File: config.mk
export PLATFORM = ihp-sg13g2
export DESIGN_NAME = nibble_serial_adder_flat
export DESIGN_NICKNAME = d
export VERILOG_FILES = /design/src/rtl/nibble_serial_adder_pkg.sv /design/src/rtl/nibble_serial_adder_if.sv /design/src/rtl/nibble_serial_adder_slice.sv /design/src/rtl/nibble_serial_adder.sv /design/src/flat_wrapper.sv
export SDC_FILE = /design/constraint.sdc
export NUM_CORES = 1
export LEC_CHECK = 0
export ABC_AREA = 1
export BUFFER_PORTS_ARGS = -buffer_cell sg13g2_buf_2
export CORE_ASPECT_RATIO = 0.5
export CORE_MARGIN = 20
export CORE_UTILIZATION = 34
export CTS_BUF_LIST = sg13g2_buf_16
export DETAILED_ROUTE_END_ITERATION = 12
export GPL_TIMING_DRIVEN = 0
export PLACE_DENSITY = 0.55
export SLEW_MARGIN = 20
export SYNTH_ARGS = -nofsm -noshare
export SYNTH_HDL_FRONTEND = slang
export SYNTH_HIERARCHICAL = 1
export SYNTH_SLANG_ARGS = --single-unit
File: constraint.sdc
create_clock -name clk -period 4.1 [get_ports clk]
set_input_delay 0.41 -clock clk [delete_from_list [all_inputs] [get_ports clk]]
set_output_delay 0.41 -clock clk [all_outputs]
set_load 0.01 [all_outputs]
File: src/rtl/nibble_serial_adder_pkg.sv
// Shared types and constants for the nibble-serial add/subtract unit.
//   state_e    : control FSM states
//   NIBBLE_W   : width of the single adder slice
//   idx_width  : nibble index register width, clog2(nib) with a floor of 1
package nibble_serial_adder_pkg;

  localparam int unsigned NIBBLE_W = 4;

  typedef enum logic [1:0] {
    ST_IDLE = 2'd0,
    ST_RUN  = 2'd1,
    ST_DONE = 2'd2
  } state_e;

  // A single-nibble datapath still needs a 1-bit index register.
  function automatic int unsigned idx_width(input int unsigned nib);
    return (nib > 1) ? $clog2(nib) : 1;
  endfunction

endpackage

File: src/rtl/nibble_serial_adder_if.sv
// Operand/result handshake bundle for nibble_serial_adder.
//   master : operand producer / result consumer side
//   slave  : the adder itself
//   in_valid/in_ready/a/b/sub       operand handshake, sub=1 selects a-b
//   out_valid/out_ready/sum/cout/ovf result handshake
//   busy                            adder is not idle
interface nibble_serial_adder_if #(
  parameter int unsigned WIDTH = 16
);

  logic             in_valid;
  logic             in_ready;
  logic [WIDTH-1:0] a;
  logic [WIDTH-1:0] b;
  logic             sub;
  logic             out_valid;
  logic             out_ready;
  logic [WIDTH-1:0] sum;
  logic             cout;
  logic             ovf;
  logic             busy;

  modport master (
    output in_valid, a, b, sub, out_ready,
    input  in_ready, out_valid, sum, cout, ovf, busy
  );

  modport slave (
    input  in_valid, a, b, sub, out_ready,
    output in_ready, out_valid, sum, cout, ovf, busy
  );

endinterface

File: src/rtl/nibble_serial_adder_slice.sv
// Combinational 4-bit adder slice with carry in/out.
//   a_i, b_i : nibble operands
//   cin_i    : carry in
//   s_o      : nibble sum
//   cout_o   : carry out
module nibble_add_slice
  import nibble_serial_adder_pkg::*;
(
  input  logic [NIBBLE_W-1:0] a_i,
  input  logic [NIBBLE_W-1:0] b_i,
  input  logic                cin_i,
  output logic [NIBBLE_W-1:0] s_o,
  output logic                cout_o
);

  assign {cout_o, s_o} = (NIBBLE_W+1)'(a_i) + (NIBBLE_W+1)'(b_i)
                       + (NIBBLE_W+1)'(cin_i);

endmodule

File: src/rtl/nibble_serial_adder.sv
// WIDTH-bit add/subtract unit that resolves one nibble per clock through a
// single 4-bit slice, carrying between nibbles in a register.
//   clk, rst : clock, synchronous active-high reset
//   bus      : operand/result handshake (slave modport)
module nibble_serial_adder
  import nibble_serial_adder_pkg::*;
#(
  parameter int unsigned WIDTH = 16
) (
  input  logic                 clk,
  input  logic                 rst,
  nibble_serial_adder_if.slave bus
);

  localparam int unsigned NIB   = WIDTH / NIBBLE_W;
  localparam int unsigned IDX_W = idx_width(NIB);
  localparam int unsigned MSB   = WIDTH - 1;

  if ((WIDTH % NIBBLE_W) != 0 || WIDTH < NIBBLE_W) begin : g_bad_width
    $error("nibble_serial_adder: WIDTH must be a multiple of 4 and >= 4");
  end

  state_e             state_q, state_d;
  logic [WIDTH-1:0]   op_a_q, op_a_d;
  logic [WIDTH-1:0]   op_b_q, op_b_d;
  logic [WIDTH-1:0]   work_q, work_d;
  logic [WIDTH-1:0]   sum_q, sum_d;
  logic [IDX_W-1:0]   idx_q, idx_d;
  logic               carry_q, carry_d;
  logic               cout_q, cout_d;
  logic               ovf_q, ovf_d;

  logic [NIBBLE_W-1:0] nib_a, nib_b, nib_s;
  logic                nib_c;

  assign nib_a = op_a_q[NIBBLE_W*idx_q +: NIBBLE_W];
  assign nib_b = op_b_q[NIBBLE_W*idx_q +: NIBBLE_W];

  nibble_add_slice u_slice (
    .a_i    (nib_a),
    .b_i    (nib_b),
    .cin_i  (carry_q),
    .s_o    (nib_s),
    .cout_o (nib_c)
  );

  // State and datapath registers.
  always_ff @(posedge clk) begin
    if (rst) begin
      state_q <= ST_IDLE;
      op_a_q  <= '0;
      op_b_q  <= '0;
      work_q  <= '0;
      sum_q   <= '0;
      idx_q   <= '0;
      carry_q <= 1'b0;
      cout_q  <= 1'b0;
      ovf_q   <= 1'b0;
    end else begin
      state_q <= state_d;
      op_a_q  <= op_a_d;
      op_b_q  <= op_b_d;
      work_q  <= work_d;
      sum_q   <= sum_d;
      idx_q   <= idx_d;
      carry_q <= carry_d;
      cout_q  <= cout_d;
      ovf_q   <= ovf_d;
    end
  end

  // Next-state and datapath update.
  always_comb begin
    state_d = state_q;
    op_a_d  = op_a_q;
    op_b_d  = op_b_q;
    work_d  = work_q;
    sum_d   = sum_q;
    idx_d   = idx_q;
    carry_d = carry_q;
    cout_d  = cout_q;
    ovf_d   = ovf_q;

    unique case (state_q)
      ST_IDLE: begin
        if (bus.in_valid) begin
          // Subtract as a + ~b + 1: the +1 enters as the initial carry.
          op_a_d  = bus.a;
          op_b_d  = bus.sub ? ~bus.b : bus.b;
          carry_d = bus.sub;
          idx_d   = '0;
          state_d = ST_RUN;
        end
      end
      ST_RUN: begin
        work_d[NIBBLE_W*idx_q +: NIBBLE_W] = nib_s;
        carry_d = nib_c;
        if (idx_q == IDX_W'(NIB - 1)) begin
          // Publish only the complete result so partial nibbles never leak.
          sum_d   = work_d;
          cout_d  = nib_c;
          ovf_d   = (op_a_q[MSB] == op_b_q[MSB]) &&
                    (nib_s[NIBBLE_W-1] != op_a_q[MSB]);
          state_d = ST_DONE;
        end else begin
          idx_d = IDX_W'(idx_q + 1'b1);
        end
      end
      ST_DONE: begin
        if (bus.out_ready) begin
          state_d = ST_IDLE;
        end
      end
      default: state_d = ST_IDLE;
    endcase
  end

  // Handshake flags are decodes of the state register; in_ready is held low in reset.
  assign bus.in_ready  = (state_q == ST_IDLE) && !rst;
  assign bus.out_valid = (state_q == ST_DONE);
  assign bus.busy      = (state_q != ST_IDLE);
  assign bus.sum       = sum_q;
  assign bus.cout      = cout_q;
  assign bus.ovf       = ovf_q;

endmodule

File: src/flat_wrapper.sv
// flat-port wrapper written by rule: the top's interface ports become plain ports
module nibble_serial_adder_flat import nibble_serial_adder_pkg::*;
#(
  parameter int unsigned WIDTH = 16
)
  (clk, rst, bus_in_valid, bus_a, bus_b, bus_sub, bus_out_ready, bus_in_ready, bus_out_valid, bus_sum, bus_cout, bus_ovf, bus_busy);
  nibble_serial_adder_if #(.WIDTH(WIDTH)) bus_i ();
  input  logic clk;
  input  logic rst;
  input wire logic [$bits(bus_i.in_valid)-1:0] bus_in_valid;
  input wire logic [$bits(bus_i.a)-1:0] bus_a;
  input wire logic [$bits(bus_i.b)-1:0] bus_b;
  input wire logic [$bits(bus_i.sub)-1:0] bus_sub;
  input wire logic [$bits(bus_i.out_ready)-1:0] bus_out_ready;
  output wire logic [$bits(bus_i.in_ready)-1:0] bus_in_ready;
  output wire logic [$bits(bus_i.out_valid)-1:0] bus_out_valid;
  output wire logic [$bits(bus_i.sum)-1:0] bus_sum;
  output wire logic [$bits(bus_i.cout)-1:0] bus_cout;
  output wire logic [$bits(bus_i.ovf)-1:0] bus_ovf;
  output wire logic [$bits(bus_i.busy)-1:0] bus_busy;
  assign bus_i.in_valid = bus_in_valid;
  assign bus_i.a = bus_a;
  assign bus_i.b = bus_b;
  assign bus_i.sub = bus_sub;
  assign bus_i.out_ready = bus_out_ready;
  assign bus_in_ready = bus_i.in_ready;
  assign bus_out_valid = bus_i.out_valid;
  assign bus_sum = bus_i.sum;
  assign bus_cout = bus_i.cout;
  assign bus_ovf = bus_i.ovf;
  assign bus_busy = bus_i.busy;
  nibble_serial_adder #(.WIDTH(WIDTH)) u_core (.clk(clk), .rst(rst), .bus(bus_i));
endmodule
==> impl_results.md, run 1 <==
- Post-synth top area share: 50.13%
- Well Taps: 0
- Compound-Gate Fraction of Synth Area: 8.861%
- Vias per cell: just over 5
- Die Area: about 0.033 mm2
- Worst-margin pin slew: between 0.4 and 0.5 ns
- Final Setup Violations: 0
- Power Dens Cells: between 200 and 250 mW/mm2
- Yosys cell types: 26
- CP arrival: ~2.3 ns
- Final period utilization: 52.48%
- Setup slack at placement: 1.959 ns
- Post-route antenna net violation count: 0
- Number of global-route vias before repair: 3381
- Status: complete, but fails checks
- Largest net degree at the start of global routing: 17
- Top cells by count, synth: nand2_1, dfrbpq_1, nor2_1, a21oi_1, xor2_1
- Setup ws final: approximately 1.9 ns
- Leak: around 660 nW
- Overall routed net length: 13700 um
- Io pins: just under 60
- Top-count cell post-synth: nand2_1
- # resized after CTS: 0
- Mux contribution to synthesized area: 0%
- Final hold violations: 0
- DR iter-0 viols: approximately 100
- Mean Syn Cell Area: 14.62 um2
- Fmax: about 0.46 GHz
- Post-CTS Hold Fix Bufs: 0
- CTS sink count: 67
- Max Slew Vio Count: 0
- Max-fanout violation count: 1
- Share of cells above drive strength 1: ~17%
- Die height: 138.1 um
- Main synth FF type: dfrbpq_1
- Post-CTS Setup Bufs: 0
- Clk root buf: buf_16
- Crit path capture type: flop
- Cells taking the most area after synthesis: dfrbpq_1, nand2_1, nor2_1
- Max-Cap Viols: 0
- Synthesized area: ~0.0065 mm2
- RSZ-0062 raised after global routing: false
- Clock skew: approximately 0.0078 ns
- TNS Setup: 0 ns
- CP Max Fanout: 8
- Routability cong.: around 0.49
- Clk Latency, worst-skew pair: about 0.22 ns
- CP startpoint kind: flop
- Via count: 3190
- Congestion Overflow GR: 0
- Ant diodes: 0
- Sequential fraction of the synthesis area: ~50%
- Flop2flop setup slack: slightly below 2 ns
- Failing checks: fanout limit
- Port Buffers: 56
- DRT Pass-1 Iters: 4
- Post-DP HPWL: about 11000 um
- Worst hold slack: 0.2984 ns
- Row Count: 25
- Crit path time final: 2.152 ns
- CP Data Required Time: 4.19 ns
- Flop and latch count out of synthesis: 67
- CTS tree: built
- DIE WIDTH: 236.3 um
- Deepest clock path buffer count: 2
- Initial antenna violation count: 0
- Yosys top cell by area: dfrbpq_1
- Total CTS buffers: 17
- Htree depth: 4
- Critical path class: reg2reg
- Rel. slew slack: about four fifths
- Core area: about 0.019 mm2
- Worst vdd ir: between 0.003 and 0.004 V
- Clock-pin slew on the worst setup and hold paths: roughly 0.02 ns
- # nets final: 650
- Xor/xnor cell area share of the yosys netlist: ~5%
- Synth Instances: between 400 and 500
- First-pass GRT wire length: between 20000 and 25000 um
- Starting Density: 35.38%
- Post-route DRC violation count: 0
- Layout Area Growth over Synthesis: 30.59%
- Yosys synthesis warning count: 5
- Wirelength per Cell: between 20 and 25 um
- GRT Total Usage: roughly 5.8%
- Simple-Gate Fraction of Synth Area: about a third
- Largest family of logic cells by synthesized area: simple AND/OR/NAND/NOR gates
- HP Class: reg2reg
worst max-delay path: stages, from the launching register on:
cell and delay [ns]:
dfrbpq_1 0.23, buf_2 0.11, buf_1 0.14, nor2_1 0.37, a22oi_1 0.18, nand2_1 0.10, nor2_2 0.05, o21ai_1 0.13
nand2_1 0.09, nand2_2 0.06, nand2_2 0.06, nand3_1 0.05, nand2_1 0.14, inv_1 0.09, nand3_1 0.08, nand2_1 0.05
nor2_1 0.04, nor2_1 0.05
placed cells by master (no fill, tap or decap):
cell / count
nand2_1: 135
dfrbpq_1: 67
tiehi: 67
nor2_1: 65
buf_2: 63
a21oi_1: 38
buf_1: 37
inv_1: 27
xor2_1: 21
buf_16: 17
o21ai_1: 14
a22oi_1: 10
nand3_1: 10
nor2b_1: 9
nand2b_2: 9
nand2b_1: 8
nand2_2: 6
nor3_1: 6
nand4_1: 3
nor2_2: 3
buf_4: 2
nand3b_1: 2
inv_2: 1
nor3_2: 1
buf_8: 1
inv_4: 1
xnor2_1: 1
path summary, 6_finish.rpt:
kind | to | from | cells past startpoint
setup reg to reg | u_core/bus.ovf$_SDFFE_PP0P_ | u_core/idx_q[0]$_SDFFE_PP0P_ | 17
hold reg to reg | u_core/bus.cout$_SDFFE_PP0P_ | u_core/bus.cout$_SDFFE_PP0P_ | 2
hold / removal | u_core/bus.cout$_SDFFE_PP0P_ | u_core/bus.cout$_SDFFE_PP0P_ | 2
setup / recovery | u_core/bus.ovf$_SDFFE_PP0P_ | u_core/idx_q[0]$_SDFFE_PP0P_ | 17
routing by layer:
| metal | routed length, um | GRT usage [%] |
|---|---|---|
| Metal3 | 6195 | 9.741 |
| Metal4 | 282 | 0.03996 |
| Metal5 | 0 | 0 |
| Metal2 | 7220 | 13.92 |
stage by stage:
stage               util (%)  cell area, um2  total power [mW]  instances
floorplan                  -            7027             1.051        514
global placement       40.72            7535             1.100        570
detailed placement     41.66            7709             1.108        594
CTS                    46.21            8551             1.968        624
global route           46.21            8551             2.016        624
finish                 46.21            8551             1.954        624
report_power, final:
| part | total (mW) | switching (mW) | internal (mW) |
|---|---|---|---|
| Combinational | 0.159 | 0.0984 | 0.0607 |
| Clock | 0.853 | 0.246 | 0.606 |
| Sequential | 0.942 | 0.0133 | 0.929 |
| Total | 1.95 | 0.358 | 1.60 |
cell families (layout without fill, tap and decap cells):
| family | count (synthesis) | count (layout) |
|---|---|---|
| and+or+nand+nor | 257 | 257 |
| DFF | 67 | 67 |
| AOI/OAI and AO/OA | 62 | 62 |
| buffers and inverters | 39 | 149 |
| xor gates and xnor gates | 22 | 22 |
| other | 1 | 67 |
state kept, by name, indices dropped and copies added (netlist names):
register / flops
u_core/op_b_q: 16
u_core/bus.cout: 1
u_core/bus.ovf: 1
u_core/carry_q: 1
u_core/work_q: 12
u_core/bus.sum: 16
u_core/idx_q: 2
u_core/op_a_q: 16
u_core/state_q: 2
area by class of cell:
class                   instances  area [um2]
clock buffers                  17       771.1
plain buffers                  23       210.5
inverters                      16       94.35
multi-input cells             341        2954
repair buffers                 80       682.2
clock inverters                13       70.76
flip-flops and latches         67        3282
fillers                      1159        9956
tie cells                      67       486.3
No activity file was read; power rests on OpenSTA's default activity.
==> run 2: changes to the inputs <==
PLACE_DENSITY = 0.57   (was 0.55)
clock period = 1.8 ns   (was 4.1 ns; I/O delays follow)
==> impl_results.md, run 2 (synthesis gave the netlist of run 1 again) <==
- Worst-margin pin slew: 0.2697 ns (-0.1966 ns)
- Power, Total: 4.486 mW (+130%)
- Setup ws final: 0.1164 ns (-1.832 ns)
- Via count: 3199 (+0.28%)
- Initial antenna violation count: 0 (unchanged)
- Critical path class: reg2reg
- First-pass GRT wire length: 21020 um (-2.3%)
- Commonest non-fill, non-tap cell in the layout: nand2_1
- Port Buffers: 56 (unchanged)
- Clk Latency, worst-skew pair: 0.23 ns (about the same)
- Clock-pin slew on the worst setup and hold paths: 0.02 ns (about the same)
- CTS tree: built
- Max Slew Vio Count: 0 (unchanged)
- Wirelength per Cell: 21.65 um (-1.4%)
- Status: complete, but fails checks
- Overall routed net length: 13820 um (+0.85%)
- CP arrival: 1.79 ns (-0.46 ns)
- Power Dens Cells: 508.1 mW/mm2 (+120%)
- Endpoint, Worst Hold: u_core/op_a_q[3]$_SDFFE_PP0P_
- Final hold violations: 0 (unchanged)
- Ant diodes: 0 (unchanged)
- Starting Density: 35.38% (unchanged)
- Hold depth: 3 (+1)
- Fillers: 1144 (-1.3%)
- Well Taps: 0 (unchanged)
- Failing checks: fanout limit
- Final period utilization: 93.53% (+41 points)
- Post-DP HPWL: 10530 um (-1.6%)
- TNS Setup: 0 ns (unchanged)
- Die Area: 0.03263 mm2 (unchanged)
- Leak: 650.7 nW (-1.7%)
- DRT Pass-1 Iters: 4 (unchanged)
- Reg-to-reg critical path startpoint: u_core/idx_q[0]$_SDFFE_PP0P_
- Deepest clock path buffer count: 2 (unchanged)
- Layout Area Growth over Synthesis: 34.86%
- Routability cong.: 0.4880 (+0.56%)
- CTS sink count: 67 (unchanged)
- HP Class: in2reg
- Worst vdd ir: 0.008630 V (+160%)
- Core area: 0.01851 mm2 (unchanged)
- Io pins: 58 (unchanged)
- Row Count: 25 (unchanged)
- R2R depth: 17 (unchanged)
- Final Setup Violations: 0 (unchanged)
- Clock skew: 0.02786 ns (+0.02010 ns)
- Post-route DRC violation count: 0 (unchanged)
- CP startpoint: u_core/idx_q[0]$_SDFFE_PP0P_
- Non-Filler Cell Area, Final: 0.008831 mm2 (+3.3%)
- FF-to-FF End: u_core/bus.ovf$_SDFFE_PP0P_
- Crit path time final: 1.684 ns (-0.4679 ns)
- Total CTS buffers: 17 (unchanged)
- Max-Cap Viols: 0 (unchanged)
- Fmax: 0.5940 GHz (+28%)
- CP Max Fanout: 6 (-2)
- Congestion Overflow GR: 0 (unchanged)
- GRT Total Usage: 5.674% (-0.15 points)
- Post-route antenna net violation count: 0 (unchanged)
- Vias per cell: 5.014 (-1.9%)
- Placed Instance Area: 0.007709 mm2 (unchanged)
- Largest net degree at the start of global routing: 17 (unchanged)
- Non-filler cells, final: 638 (+2.2%)
- Max-fanout violation count: 1 (unchanged)
- CP Data Required Time: 1.91 ns (-2.28 ns)
- Number of global-route vias before repair: 3341 (-1.2%)
- Share of cells above drive strength 1: 19.91% (+3.2 points)
- Setup slack at placement: -0.3339 ns (-2.293 ns)
- Most frequent cells in the layout: nand2_1, tiehi, dfrbpq_1
- DR iter-0 viols: 83 (-19%)
- Htree depth: 4 (unchanged)
- Hold path start: bus_a[3]
- Rel. slew slack: 89.24% (+7.8 points)
- Clk root buf: buf_16
- DIE WIDTH: 236.3 um (unchanged)
- Post-CTS Hold Fix Bufs: 0 (unchanged)
- Inst Count DP: 594 (unchanged)
- # nets final: 664 (+2.2%)
- Die height: 138.1 um (unchanged)
- Flop2flop setup slack: 0.12 ns (-1.83 ns)
- Crit path capture type: flop
- CP startpoint kind: flop
-- run 2: how the worst max path moves through the flow --
| stage | to | cells after the start |
|---|---|---|
| after floorplan | u_core/bus.ovf$_SDFFE_PP0P_ | 16 |
| after global placement | u_core/bus.ovf$_SDFFE_PP0P_ | 17 |
| after detailed placement | u_core/bus.ovf$_SDFFE_PP0P_ | 17 |
| after CTS | u_core/bus.ovf$_SDFFE_PP0P_ | 17 |
| after global routing | u_core/bus.ovf$_SDFFE_PP0P_ | 16 |
| final | u_core/bus.ovf$_SDFFE_PP0P_ | 17 |
-- run 2: per-stage QoR --
step           util (%)  hold WS, ns
6_report          47.72       0.1345
2_1_floorplan         -       0.2834
4_1_cts           46.49       0.1203
5_1_grt           47.72       0.1229
3_5_place_dp      41.66       0.2950
3_3_place_gp      40.72       0.2922
-- run 2: worst max-delay path: stages, from the launching register on --
cell and delay (ns):
dfrbpq_2 0.21, buf_8 0.09, buf_16 0.07, nor2_2 0.15, a22oi_1 0.15, nand2_2 0.06, nor2_2 0.04, o21ai_1 0.13
nand2_1 0.09, nand2_2 0.06, nand2_2 0.06, nand3_1 0.07, nand2_2 0.12, inv_2 0.06, nand3_1 0.07, nand2_1 0.06
nor2_2 0.04, nor2_2 0.04
-- run 2: power breakdown --
part / internal, mW / switching [mW]
sequential: 2.12 / 0.0302
combinational: 0.169 / 0.237
clock: 1.38 / 0.552
total: 3.67 / 0.819
-- run 2: layout make-up --
| class | instances | area, um2 | area share [%] |
|---|---|---|---|
| multi-input combinational | 341 | 3008 | 34.07 |
| buffer | 23 | 239.5 | 2.712 |
| inverter | 16 | 96.16 | 1.089 |
| timing repair buffer | 94 | 872.7 | 9.883 |
| clock inverter | 13 | 70.76 | 0.8013 |
| clock buffer | 17 | 771.1 | 8.732 |
| tie | 67 | 486.3 | 5.506 |
| sequential | 67 | 3286 | 37.21 |
-- run 2: what timing repair did --
item,4_1_cts,5_1_grt
gates resized for setup,7,22
setup buffers,4,10
endpoints found under the setup margin,31,22
pin swaps,2,14
hold endpoints to repair,0,0
-- run 2: per-layer routing --
layer / global-route usage, % / share of wire [%] / wire, um
Metal4: 0 / 1.9 / 257
Metal2: 13.64 / 53 / 7368
Metal3: 9.467 / 45 / 6190
Metal5: 0 / 0 / 0
==> run 3: changes to the inputs <==
clock period = 1.4 ns   (was 1.8 ns; I/O delays follow)
==> impl_results.md, run 3 (synthesis gave the netlist of run 1 again) <==
- Via count: 3124 (-2.3%)
- Clock-pin slew on the worst setup and hold paths: 0.02 ns (about the same)
- Well Taps: 0 (unchanged)
- CP Max Fanout: 6 (unchanged)
- Post-CTS Hold Fix Bufs: 0 (unchanged)
- Htree depth: 4 (unchanged)
- Number of global-route vias before repair: 3434 (+2.8%)
- Total CTS buffers: 17 (unchanged)
- Flop pwr share: 47.6% (-0.3 points)
- Port Buffers: 56 (unchanged)
- DIE WIDTH: 236.3 um (unchanged)
- TNS Setup: -2.705 ns (-2.705 ns)
- Congestion Overflow GR: 0 (unchanged)
- DR iter-0 viols: 138 (+66%)
- # nets final: 666 (+0.30%)
- DRT Pass-1 Iters: 4 (unchanged)
- Crit path time final: 1.568 ns (-0.1158 ns)
- Initial antenna violation count: 0 (unchanged)
- Switch Pwr: 1.081 mW (+32%)
- Max Slew Vio Count: 0 (unchanged)
- HP Class: in2reg
- Final period utilization: 112.0% (+18 points)
- Int Power: 4.731 mW (+29%)
- Post-route antenna net violation count: 0 (unchanged)
- Crit path capture type: flop
- Switch share: 18.59% (+0.34 points)
- Clock skew: 0.01182 ns (-0.01603 ns)
- First-pass GRT wire length: 21400 um (+1.8%)
- GRT Total Usage: 5.795% (+0.12 points)
- Final hold violations: 0 (unchanged)
- CP Data Required Time: 1.50 ns (-0.41 ns)
- Routability cong.: 0.4837 (-0.88%)
- Overall routed net length: 13810 um (about the same)
- Max-Cap Viols: 0 (unchanged)
- Worst-margin pin slew: 0.2806 ns (+0.01093 ns)
- Wire length on Metal4: 105 um (-59%)
- Die Area: 0.03263 mm2 (unchanged)
- Commonest non-fill, non-tap cell in the layout: nand2_1
- CP startpoint kind: flop
- Wire length on Metal3: 6110 um (-1.3%)
- Fmax: 0.6378 GHz (+7.4%)
- Core area: 0.01851 mm2 (unchanged)
- Layout Area Growth over Synthesis: 36.49%
- Setup ws final: -0.1678 ns (-0.2842 ns)
- Row Count: 25 (unchanged)
- Largest net degree at the start of global routing: 17 (unchanged)
- Wirelength per Cell: 21.51 um (-0.67%)
- Starting Density: 35.38% (unchanged)
- Post-DP HPWL: 10450 um (-0.72%)
- Vias per cell: 4.866 (-3.0%)
- Inst Count DP: 594 (unchanged)
- Leak: 643.0 nW (-1.2%)
- CTS tree: built
- Power Dens Cells: 650.3 mW/mm2 (+28%)
- Non-filler cells, final: 642 (+0.63%)
- Status: complete, but fails checks
- Comb pwr share: 9.4% (+0.4 points)
- Failing checks: fanout limit, setup timing
- CTS sink count: 67 (unchanged)
- Io pins: 58 (unchanged)
- Most frequent cells in the layout: nand2_1, tiehi, dfrbpq_1
- Clk Latency, worst-skew pair: 0.22 ns (about the same)
- Critical path class: reg2reg
- Fillers: 1154 (+0.87%)
- CP arrival: 1.66 ns (-0.13 ns)
- Worst vdd ir: 0.06826 V (+690%)
- Deepest clock path buffer count: 2 (unchanged)
- Clk root buf: buf_16
- WL Metal2: 7592 um (+3.0%)
- Max-fanout violation count: 1 (unchanged)
- Ant diodes: 0 (unchanged)
- Final Setup Violations: 27 (+27)
- Part of the power in the clock network: 43.1% (about the same)
- Die height: 138.1 um (unchanged)
- Post-route DRC violation count: 0 (unchanged)
- RSZ-0062 raised after global routing: true
- Rel. slew slack: 88.81% (-0.44 points)
- Share of cells above drive strength 1: 23.83% (+3.9 points)
==> run 3: changes by cell type in the layout (fill, tap and decap cells not counted), sizes merged <==
cell,previous run,this run
buf,134,136
inv,29,31
==> run 3: stage by stage <==
step	hold slack [ns]	power, mW	util, %	area, um2	setup slack [ns]
2_1_floorplan	0.2474	3.087	-	7074	0.004736
3_3_place_gp	0.2930	3.230	40.97	7582	-0.3316
3_5_place_dp	0.2964	3.252	41.91	7757	-0.4770
4_1_cts	0.08109	5.840	47.87	8860	-0.1694
5_1_grt	0.08204	6.008	48.29	8938	-0.3059
6_report	0.1000	5.812	48.29	8938	-0.1678
==> run 3: repair_timing <==
item                                    CTS  global route
setup buffers                            17             2
endpoints found under the setup margin   31            31
pin swaps                                35            14
resized for setup                        24            18
==> run 3: final cells by class <==
type,count,area [um2],area share [%]
Sequential cell,67,3286,36.76
Clock inverter,15,81.65,0.9135
Buffer,22,230.4,2.578
Clock buffer,17,771.1,8.628
Timing Repair Buffer,97,876.4,9.805
Inverter,16,99.79,1.117
Multi-Input combinational cell,341,3106,34.75
Tie cell,67,486.3,5.441
==> run 3: worst paths after layout <==
path,start,slack [ns],to,cells past startpoint
max,u_core/idx_q[1]$_SDFFE_PP0P_,-0.17,u_core/bus.ovf$_SDFFE_PP0P_,17
min,bus_a[5],0.10,u_core/op_a_q[5]$_SDFFE_PP0P_,3
max reg2reg,u_core/idx_q[1]$_SDFFE_PP0P_,-0.17,u_core/bus.ovf$_SDFFE_PP0P_,17
min reg2reg,u_core/bus.cout$_SDFFE_PP0P_,0.30,u_core/bus.cout$_SDFFE_PP0P_,2
==> run 3: per-layer routing <==
| layer | GRT usage, % | part of all wire [%] |
|---|---|---|
| Metal2 | 13.73 | 55 |
| Metal3 | 9.826 | 44 |
| Metal4 | 0 | 0.76 |
| Metal5 | 0 | 0 |
==> run 3: power groups by stage <==
stage | Clock [mW] | Sequential [mW] | Combinational [mW]
2_1_floorplan | 0 | 2.77 | 0.317
3_3_place_gp | 0 | 2.78 | 0.449
3_5_place_dp | 0 | 2.78 | 0.470
4_1_cts | 2.54 | 2.76 | 0.533
5_1_grt | 2.63 | 2.77 | 0.609
6_report | 2.50 | 2.76 | 0.544
==> run 3: worst max-delay path, stage by stage, from the launching register on <==
cell      delay [ns]
dfrbpq_2        0.23
buf_8           0.09
nor2_2          0.04
buf_8           0.08
nand2_2         0.03
nand4_1         0.18
xor2_1          0.15
nand2_1         0.06
nand2_2         0.07
nand2_2         0.05
nand2_2         0.06
nand2_2         0.04
nand2_2         0.10
inv_2           0.06
nand3_1         0.07
nand2_1         0.06
nor2_2          0.04
nor2_2          0.04
